**src/rtl/decode_stage_pkg.sv**
```systemverilog
// Shared decode constants: MIPS opcode/funct values, ALU control and branch-type
// encodings, and the registered control bundle carried from ID into EX.
package decode_stage_pkg;

    // Primary opcodes (instr[31:26])
    localparam logic [5:0] OP_RTYPE = 6'h00;
    localparam logic [5:0] OP_J     = 6'h02;
    localparam logic [5:0] OP_JAL   = 6'h03;
    localparam logic [5:0] OP_BEQ   = 6'h04;
    localparam logic [5:0] OP_BNE   = 6'h05;
    localparam logic [5:0] OP_ADDI  = 6'h08;
    localparam logic [5:0] OP_ADDIU = 6'h09;
    localparam logic [5:0] OP_SLTI  = 6'h0A;
    localparam logic [5:0] OP_SLTIU = 6'h0B;
    localparam logic [5:0] OP_ANDI  = 6'h0C;
    localparam logic [5:0] OP_ORI   = 6'h0D;
    localparam logic [5:0] OP_XORI  = 6'h0E;
    localparam logic [5:0] OP_LUI   = 6'h0F;
    localparam logic [5:0] OP_LW    = 6'h23;
    localparam logic [5:0] OP_SW    = 6'h2B;

    // R-type function codes (instr[5:0])
    localparam logic [5:0] FN_SLL  = 6'h00;
    localparam logic [5:0] FN_SRL  = 6'h02;
    localparam logic [5:0] FN_SRA  = 6'h03;
    localparam logic [5:0] FN_ADD  = 6'h20;
    localparam logic [5:0] FN_ADDU = 6'h21;
    localparam logic [5:0] FN_SUB  = 6'h22;
    localparam logic [5:0] FN_SUBU = 6'h23;
    localparam logic [5:0] FN_AND  = 6'h24;
    localparam logic [5:0] FN_OR   = 6'h25;
    localparam logic [5:0] FN_XOR  = 6'h26;
    localparam logic [5:0] FN_NOR  = 6'h27;
    localparam logic [5:0] FN_SLT  = 6'h2A;
    localparam logic [5:0] FN_SLTU = 6'h2B;

    // jal writes its return address here
    localparam logic [4:0] LINK_REG = 5'd31;

    typedef enum logic [3:0] {
        ALU_AND  = 4'b0000,
        ALU_OR   = 4'b0001,
        ALU_ADD  = 4'b0010,
        ALU_XOR  = 4'b0011,
        ALU_NOR  = 4'b0100,
        ALU_SLL  = 4'b0101,
        ALU_SUB  = 4'b0110,
        ALU_SLT  = 4'b0111,
        ALU_SLTU = 4'b1000,
        ALU_SRL  = 4'b1001,
        ALU_SRA  = 4'b1010,
        ALU_LUI  = 4'b1011
    } alu_ctl_e;

    typedef enum logic [2:0] {
        BP_NONE = 3'b000,
        BP_BEQ  = 3'b001,
        BP_BNE  = 3'b010
    } bp_ctl_e;

    // All-zero value of this struct is the NOP bundle
    typedef struct packed {
        logic     regwrite;
        logic     regdst;
        logic     alusrc;
        logic     memwrite;
        logic     memtoreg;
        logic     link;
        bp_ctl_e  bpctl;
        alu_ctl_e aluctl;
    } ctrl_t;

endpackage

```
**src/rtl/decode_stage_regfile.sv**
```systemverilog
// 32x32 register file: two combinational read ports, one synchronous write port,
// asynchronous clear. $0 is hard-wired to zero and never stored.
// Optional feature macro: DECODE_WB_BYPASS_EN -- when defined, a read of the
// register being written in the same cycle returns the incoming write data.
module decode_stage_regfile (
    input  logic        clk,
    input  logic        reset,
    input  logic        i_we,
    input  logic [4:0]  i_waddr,
    input  logic [31:0] i_wdata,
    input  logic [4:0]  i_raddr_a,
    input  logic [4:0]  i_raddr_b,
    output logic [31:0] o_rdata_a,
    output logic [31:0] o_rdata_b
);
    logic [31:0] r_regs [1:31];

    genvar gi;
    generate
        for (gi = 1; gi < 32; gi++) begin : g_reg
            // Each register clears on reset and loads when addressed by write-back
            always_ff @(posedge clk or posedge reset) begin
                if (reset)
                    r_regs[gi] <= '0;
                else if (i_we && (i_waddr == 5'(gi)))
                    r_regs[gi] <= i_wdata;
            end
        end
    endgenerate

    // Read mux: $0 returns zero; optionally forward a same-cycle write
    always_comb begin
        o_rdata_a = '0;
        o_rdata_b = '0;
        if (i_raddr_a != 5'd0) begin
`ifdef DECODE_WB_BYPASS_EN
            if (i_we && (i_waddr == i_raddr_a))
                o_rdata_a = i_wdata;
            else
                o_rdata_a = r_regs[i_raddr_a];
`else
            o_rdata_a = r_regs[i_raddr_a];
`endif
        end
        if (i_raddr_b != 5'd0) begin
`ifdef DECODE_WB_BYPASS_EN
            if (i_we && (i_waddr == i_raddr_b))
                o_rdata_b = i_wdata;
            else
                o_rdata_b = r_regs[i_raddr_b];
`else
            o_rdata_b = r_regs[i_raddr_b];
`endif
        end
    end

endmodule

```
**src/rtl/decode_stage.sv**
```systemverilog
// MIPS instruction-decode stage: decodes the fetched word, reads the register
// file, accepts memory-stage write-back and registers the ID bundle for execute.
// Jump redirect to fetch is combinational. Optional feature macro:
// DECODE_WB_BYPASS_EN (same-cycle write-back forwarding inside the register file).
module decode_stage
    import decode_stage_pkg::*;
(
    input  logic        clk,
    input  logic        reset,
    input  logic        AnyStall,
    input  logic [31:0] FetchData_IF,
    input  logic        RegWrite_ME,
    input  logic        MemToReg_ME,
    input  logic [31:0] RdDat_ME,
    input  logic [31:0] Result_ME,
    input  logic [4:0]  WriteReg_ME,
    output logic        Jump_ID,
    output logic [25:0] JumpTgt_ID,
    output logic        RegWrite_ID,
    output logic        RegDst_ID,
    output logic        AluSrc_ID,
    output logic        MemWrite_ID,
    output logic        MemToReg_ID,
    output logic        Link_ID,
    output logic [2:0]  BpCtl_ID,
    output logic [3:0]  AluControl_ID,
    output logic [31:0] SignImm_ID,
    output logic [15:0] Imm_ID,
    output logic [4:0]  Rt_ID,
    output logic [4:0]  Rd_ID,
    output logic [31:0] RdDatA_ID,
    output logic [31:0] RdDatB_ID
);
    logic [5:0]  w_op;
    logic [5:0]  w_funct;
    logic [15:0] w_imm;
    logic [31:0] w_wb_data;
    logic [31:0] w_rdat_a;
    logic [31:0] w_rdat_b;
    ctrl_t       w_ctrl;
    logic        w_zero_ext;
    logic [4:0]  w_rd;
    logic [31:0] w_sign_imm;

    ctrl_t       r_ctrl;
    logic [31:0] r_sign_imm;
    logic [15:0] r_imm;
    logic [4:0]  r_rt;
    logic [4:0]  r_rd;
    logic [31:0] r_rdat_a;
    logic [31:0] r_rdat_b;

    assign w_op      = FetchData_IF[31:26];
    assign w_funct   = FetchData_IF[5:0];
    assign w_imm     = FetchData_IF[15:0];
    assign w_wb_data = MemToReg_ME ? RdDat_ME : Result_ME;

    // Fetch redirect must be seen before the next edge, so it bypasses the ID flops
    assign Jump_ID    = (w_op == OP_J) || (w_op == OP_JAL);
    assign JumpTgt_ID = FetchData_IF[25:0];

    decode_stage_regfile u_regfile (
        .clk       (clk),
        .reset     (reset),
        .i_we      (RegWrite_ME),
        .i_waddr   (WriteReg_ME),
        .i_wdata   (w_wb_data),
        .i_raddr_a (FetchData_IF[25:21]),
        .i_raddr_b (FetchData_IF[20:16]),
        .o_rdata_a (w_rdat_a),
        .o_rdata_b (w_rdat_b)
    );

    // Opcode/funct decode into the control bundle; anything unrecognised is a NOP
    always_comb begin
        w_ctrl     = '0;
        w_zero_ext = 1'b0;
        w_rd       = FetchData_IF[15:11];
        case (w_op)
            OP_RTYPE: begin
                w_ctrl.regwrite = 1'b1;
                w_ctrl.regdst   = 1'b1;
                case (w_funct)
                    FN_ADD, FN_ADDU: w_ctrl.aluctl = ALU_ADD;
                    FN_SUB, FN_SUBU: w_ctrl.aluctl = ALU_SUB;
                    FN_AND:          w_ctrl.aluctl = ALU_AND;
                    FN_OR:           w_ctrl.aluctl = ALU_OR;
                    FN_XOR:          w_ctrl.aluctl = ALU_XOR;
                    FN_NOR:          w_ctrl.aluctl = ALU_NOR;
                    FN_SLT:          w_ctrl.aluctl = ALU_SLT;
                    FN_SLTU:         w_ctrl.aluctl = ALU_SLTU;
                    FN_SLL:          w_ctrl.aluctl = ALU_SLL;
                    FN_SRL:          w_ctrl.aluctl = ALU_SRL;
                    FN_SRA:          w_ctrl.aluctl = ALU_SRA;
                    default:         w_ctrl        = '0;
                endcase
            end
            OP_ADDI, OP_ADDIU, OP_SLTI, OP_SLTIU,
            OP_ANDI, OP_ORI, OP_XORI, OP_LUI: begin
                w_ctrl.regwrite = 1'b1;
                w_ctrl.alusrc   = 1'b1;
                case (w_op)
                    OP_SLTI:  w_ctrl.aluctl = ALU_SLT;
                    OP_SLTIU: w_ctrl.aluctl = ALU_SLTU;
                    OP_ANDI:  w_ctrl.aluctl = ALU_AND;
                    OP_ORI:   w_ctrl.aluctl = ALU_OR;
                    OP_XORI:  w_ctrl.aluctl = ALU_XOR;
                    OP_LUI:   w_ctrl.aluctl = ALU_LUI;
                    default:  w_ctrl.aluctl = ALU_ADD;
                endcase
                w_zero_ext = (w_op == OP_ANDI) || (w_op == OP_ORI) || (w_op == OP_XORI);
            end
            OP_LW: begin
                w_ctrl.aluctl   = ALU_ADD;
                w_ctrl.regwrite = 1'b1;
                w_ctrl.alusrc   = 1'b1;
                w_ctrl.memtoreg = 1'b1;
            end
            OP_SW: begin
                w_ctrl.aluctl   = ALU_ADD;
                w_ctrl.alusrc   = 1'b1;
                w_ctrl.memwrite = 1'b1;
            end
            OP_BEQ: begin
                w_ctrl.aluctl = ALU_SUB;
                w_ctrl.bpctl  = BP_BEQ;
            end
            OP_BNE: begin
                w_ctrl.aluctl = ALU_SUB;
                w_ctrl.bpctl  = BP_BNE;
            end
            OP_JAL: begin
                w_ctrl.regwrite = 1'b1;
                w_ctrl.regdst   = 1'b1;
                w_ctrl.link     = 1'b1;
                w_rd            = LINK_REG;
            end
            default: ;
        endcase
    end

    assign w_sign_imm = w_zero_ext ? {16'h0000, w_imm} : {{16{w_imm[15]}}, w_imm};

    // ID pipeline flops: clear to the NOP bundle on reset, hold while stalled
    always_ff @(posedge clk or posedge reset) begin
        if (reset) begin
            r_ctrl     <= '0;
            r_sign_imm <= '0;
            r_imm      <= '0;
            r_rt       <= '0;
            r_rd       <= '0;
            r_rdat_a   <= '0;
            r_rdat_b   <= '0;
        end else if (!AnyStall) begin
            r_ctrl     <= w_ctrl;
            r_sign_imm <= w_sign_imm;
            r_imm      <= w_imm;
            r_rt       <= FetchData_IF[20:16];
            r_rd       <= w_rd;
            r_rdat_a   <= w_rdat_a;
            r_rdat_b   <= w_rdat_b;
        end
    end

    assign RegWrite_ID   = r_ctrl.regwrite;
    assign RegDst_ID     = r_ctrl.regdst;
    assign AluSrc_ID     = r_ctrl.alusrc;
    assign MemWrite_ID   = r_ctrl.memwrite;
    assign MemToReg_ID   = r_ctrl.memtoreg;
    assign Link_ID       = r_ctrl.link;
    assign BpCtl_ID      = r_ctrl.bpctl;
    assign AluControl_ID = r_ctrl.aluctl;
    assign SignImm_ID    = r_sign_imm;
    assign Imm_ID        = r_imm;
    assign Rt_ID         = r_rt;
    assign Rd_ID         = r_rd;
    assign RdDatA_ID     = r_rdat_a;
    assign RdDatB_ID     = r_rdat_b;

endmodule

```
**config.mk**
```make
export PLATFORM = asap7
export DESIGN_NAME = decode_stage
export DESIGN_NICKNAME = d
export VERILOG_FILES = /design/src/rtl/decode_stage_pkg.sv /design/src/rtl/decode_stage_regfile.sv /design/src/rtl/decode_stage.sv
export SDC_FILE = /design/constraint.sdc
export NUM_CORES = 2
export LEC_CHECK = 0
export BUFFER_PORTS_ARGS = -buffer_cell BUFx2_ASAP7_75t_R
export CELL_PAD_IN_SITES_DETAIL_PLACEMENT = 0
export CELL_PAD_IN_SITES_GLOBAL_PLACEMENT = 1
export CORE_UTILIZATION = 39
export CORNER = BC
export DETAILED_ROUTE_END_ITERATION = 10
export HOLD_SLACK_MARGIN = 12.0
export PLACE_DENSITY_LB_ADDON = 0.1
export SYNTH_ARGS = -nofsm -noshare
export SYNTH_HDL_FRONTEND = slang
export SYNTH_SLANG_ARGS = --single-unit
```
**constraint.sdc**
```tcl
# times in ps, capacitances in fF
create_clock -name clk -period 3940 [get_ports clk]
set_clock_uncertainty 10 [all_clocks]
set_input_delay 394 -clock clk [delete_from_list [all_inputs] [get_ports clk]]
set_output_delay 394 -clock clk [all_outputs]
set_load 1 [all_outputs]
```
==> impl_metrics.ini <==
[clocking]
cts_tree = built
htreeDepth = 3
clock_path_buffers = 3
insertion_delay_ps = 82
path_clk_slew_ps = 12
numCtsBuffers = 67
cts_resized = 0
cts-root-buf = BUFx16f
postCtsSetupBuffers = 0
clock-sinks = 1095
cts_hold_buf = 0

[placed_design]
portBuffers = 266
dpl.hpwl_um = 19900
post_dp_cell_area_sq_um = 1020
globalplace.congestion = 0.577

[route]
wl_per_cell_um = 3.95
via_per_inst = 8.98
drtAntennaViolNets = 0
vias = 78100
wirelength_um = 34300
first_pass_iters = 4
drc = 0
drtIter0Drc = 1986

[synthesis]
syn_area_per_cell_sq_um = 0.135
syn_inst = 7285
yosys_warnings = 1
synthArstFlopShare = 1.00
synth_cell_types = 38
ys_seq_area_frac = 0.422
synthFlopType = DFFASRHQNx1
netlist_area_sq_um = 983
ys_ff_latch = 1095

[floorplan]
io_pins = 268
fp-row-count = 185
dieArea_sq_um = 2730
die_y_um = 52.2
core_sq_um = 2510
initial_core_util = 0.392
die_x_um = 52.2

[global_route]
grt_pass1_wl_um = 46900
grt.overflow.total = 0
grt_pass1_vias = 64900
use_m3 = 0.303
track_usage = 0.146
grt_busiest_layer = M2
use_m4 = 0.0388
grt_max_degree = 109
use_m2 = 0.348

[sta]
slew_viol_final = 64
setup_tns_ps = 0
finalHoldViolations = 0
max-slew-margin-rel = -0.0642
tightest_slew_ps = 341
holdWs_ps = 29.3
setup_violations = 0
final.min_clock_period_ps = 900
fmax_ghz = 1.11
rsz0062_at_grt = false
fin_crit_sh = 0.228

[worst_setup_path]
worstPathRequired_ps = 3536
end_kind = primary output
r2r-end = RdDatA_ID[15]$_DFFE_PP0N_
cpPeakStageDelay_ps = 54
worstPathCellList = BUFx2 -> BUFx2
worstSetupStartpoint = FetchData_IF[24]
critPathLaunchType = primary input
worstRegToRegCells = 6
path_buf_inv = 2
crit_path_frequent_cell = BUFx2
reg2reg_from = u_regfile.r_regs[527]$_DFFE_PP0P_
critical_path.max_fanout = 29
crit_path_top_delay_cell = BUFx2
r2r_slack_ps = 3725
critPathArrivalTime_ps = 496
critPathTopFamily = buffers and inverters
path_class = in2out

[flow_run]
max_cap_violations = 0

[cells_and_area]
fillers = 12900
fin_area_sq_um = 1060
post-route-util = 0.424
n_antenna_cell = 0
nets = 8189
drive_gt1_frac = 0.339
area_growth_pct = 8.05

[power_and_ir_drop]
peakVddDrop_mv = 0.466
power_frac_comb = 0.302
p_clk_frac = 0.297
power.internal_uw = 1030
power_density_nw_per_um2 = 1390
power_uw = 1480
p_leak_uw = 0.569
switching_share = 0.302
switchingPower_uw = 446
pwr-share-seq = 0.401

[worst_hold_path]
hold_depth = 1
hp-start = MemToReg_ID$_DFFE_PP0N_
worstHoldEndpoint = MemToReg_ID$_DFFE_PP0N_
hold_path_class = reg2reg

[run_status]
violations = slew limit
outcome = complete, but fails checks
[Yosys cell counts, drive strengths merged, types with 31 or more instances]
master	instances	area, sq um
AOI22	106	15.5
DFFASRHQN	1095	415
AOI211	58	10.1
BUF	778	58.7
OR3	128	11.2
AO221	63	9.19
OAI21	74	8.63
AO22	85	11.2
OR4	38	3.88
NAND2	1249	109
OA211	423	49.3
AND2	574	50.3
AO21	852	74.5
OA33	31	4.52
INV	437	19.2
OA21	1066	109
OR2	65	5.69
AND3	39	3.41
[power groups by stage]
stage / logic, uW / registers (uW) / clock network (uW)
after global routing: 464 / 597 / 453
after global placement: 439 / 599 / 0
after floorplan: 389 / 640 / 0
after CTS: 443 / 592 / 440
after detailed placement: 441 / 599 / 0
final: 447 / 592 / 438
[layout by cell type, fill, tap and decap left out, types with 65 or more instances in the layout]
| master | netlist | routed |
|---|---|---|
| AO21x1 | 852 | 852 |
| AO22x1 | 85 | 85 |
| OR2x2 | 65 | 65 |
| OA211x2 | 423 | 423 |
| AND2x2 | 572 | 572 |
| OA21x2 | 1066 | 1066 |
| DFFASRHQNx1 | 1095 | 1095 |
| AOI22x1 | 106 | 106 |
| NAND2x1 | 1249 | 1229 |
| BUFx3 | 48 | 126 |
| BUFx2 | 709 | 271 |
| OAI21x1 | 74 | 74 |
| INVx1 | 432 | 429 |
| TIEHIx1 | 1 | 1095 |
| OR3x1 | 128 | 128 |
[cells by family after synthesis]
family | Yosys count | share of synthesized area
DFF | 1095 | 0.422
and+or+nand+nor | 2146 | 0.192
xor gates and xnor gates | 1 | 0.000163
other | 2 | 0.0000890
AOI/OAI and AO/OA | 2826 | 0.306
buffers and inverters | 1215 | 0.0793
[sequential cells by signal, indices dropped and copies added, names as in the netlist, 2 cells and up]
signal            flops
BpCtl_ID              2
Rd_ID                 5
u_regfile.r_regs    992
RdDatB_ID            32
AluControl_ID         4
RdDatA_ID            32
SignImm_ID           17
Rt_ID                 5
[layer usage]
| layer | up-vias | routed length (um) |
|---|---|---|
| M1 | 25300 | - |
| M2 | 46800 | 13100 |
| M3 | 5387 | 16800 |
| M4 | 532 | 3590 |
| M5 | 5 | 883 |
| M6 | 2 | 1 |
| M7 | - | 3 |
[area by class of cell]
type | count | area, sq um | share of cell area
multi-input cells | 4973 | 491 | 0.462
flip-flops and latches | 1095 | 415 | 0.391
tie cells | 1096 | 47.9 | 0.0451
clock buffers | 110 | 36.5 | 0.0344
repair buffers | 413 | 34.6 | 0.0326
inverters | 437 | 19.4 | 0.0183
well taps | 557 | 16.2 | 0.0153
clock inverters | 9 | 1.05 | 0.000988
[how the worst max path moves through the flow]
stage,end,slack (ps),cells past startpoint
final,JumpTgt_ID[24],3040,2
after global routing,JumpTgt_ID[24],3037,2
after CTS,JumpTgt_ID[24],3042,2
after detailed placement,JumpTgt_ID[24],3042,2
after global placement,JumpTgt_ID[24],3042,2
after floorplan,AluControl_ID[0]$_DFFE_PP0N_,1415,1
[stage by stage]
step                instances  setup slack (ps)
CTS                      8686              3042
detailed placement       8567              3042
global route             8690              3037
floorplan                8379              1415
global placement         8567              3042
finish                   8690              3040
Note: power is estimated with default switching activity, not from simulation.
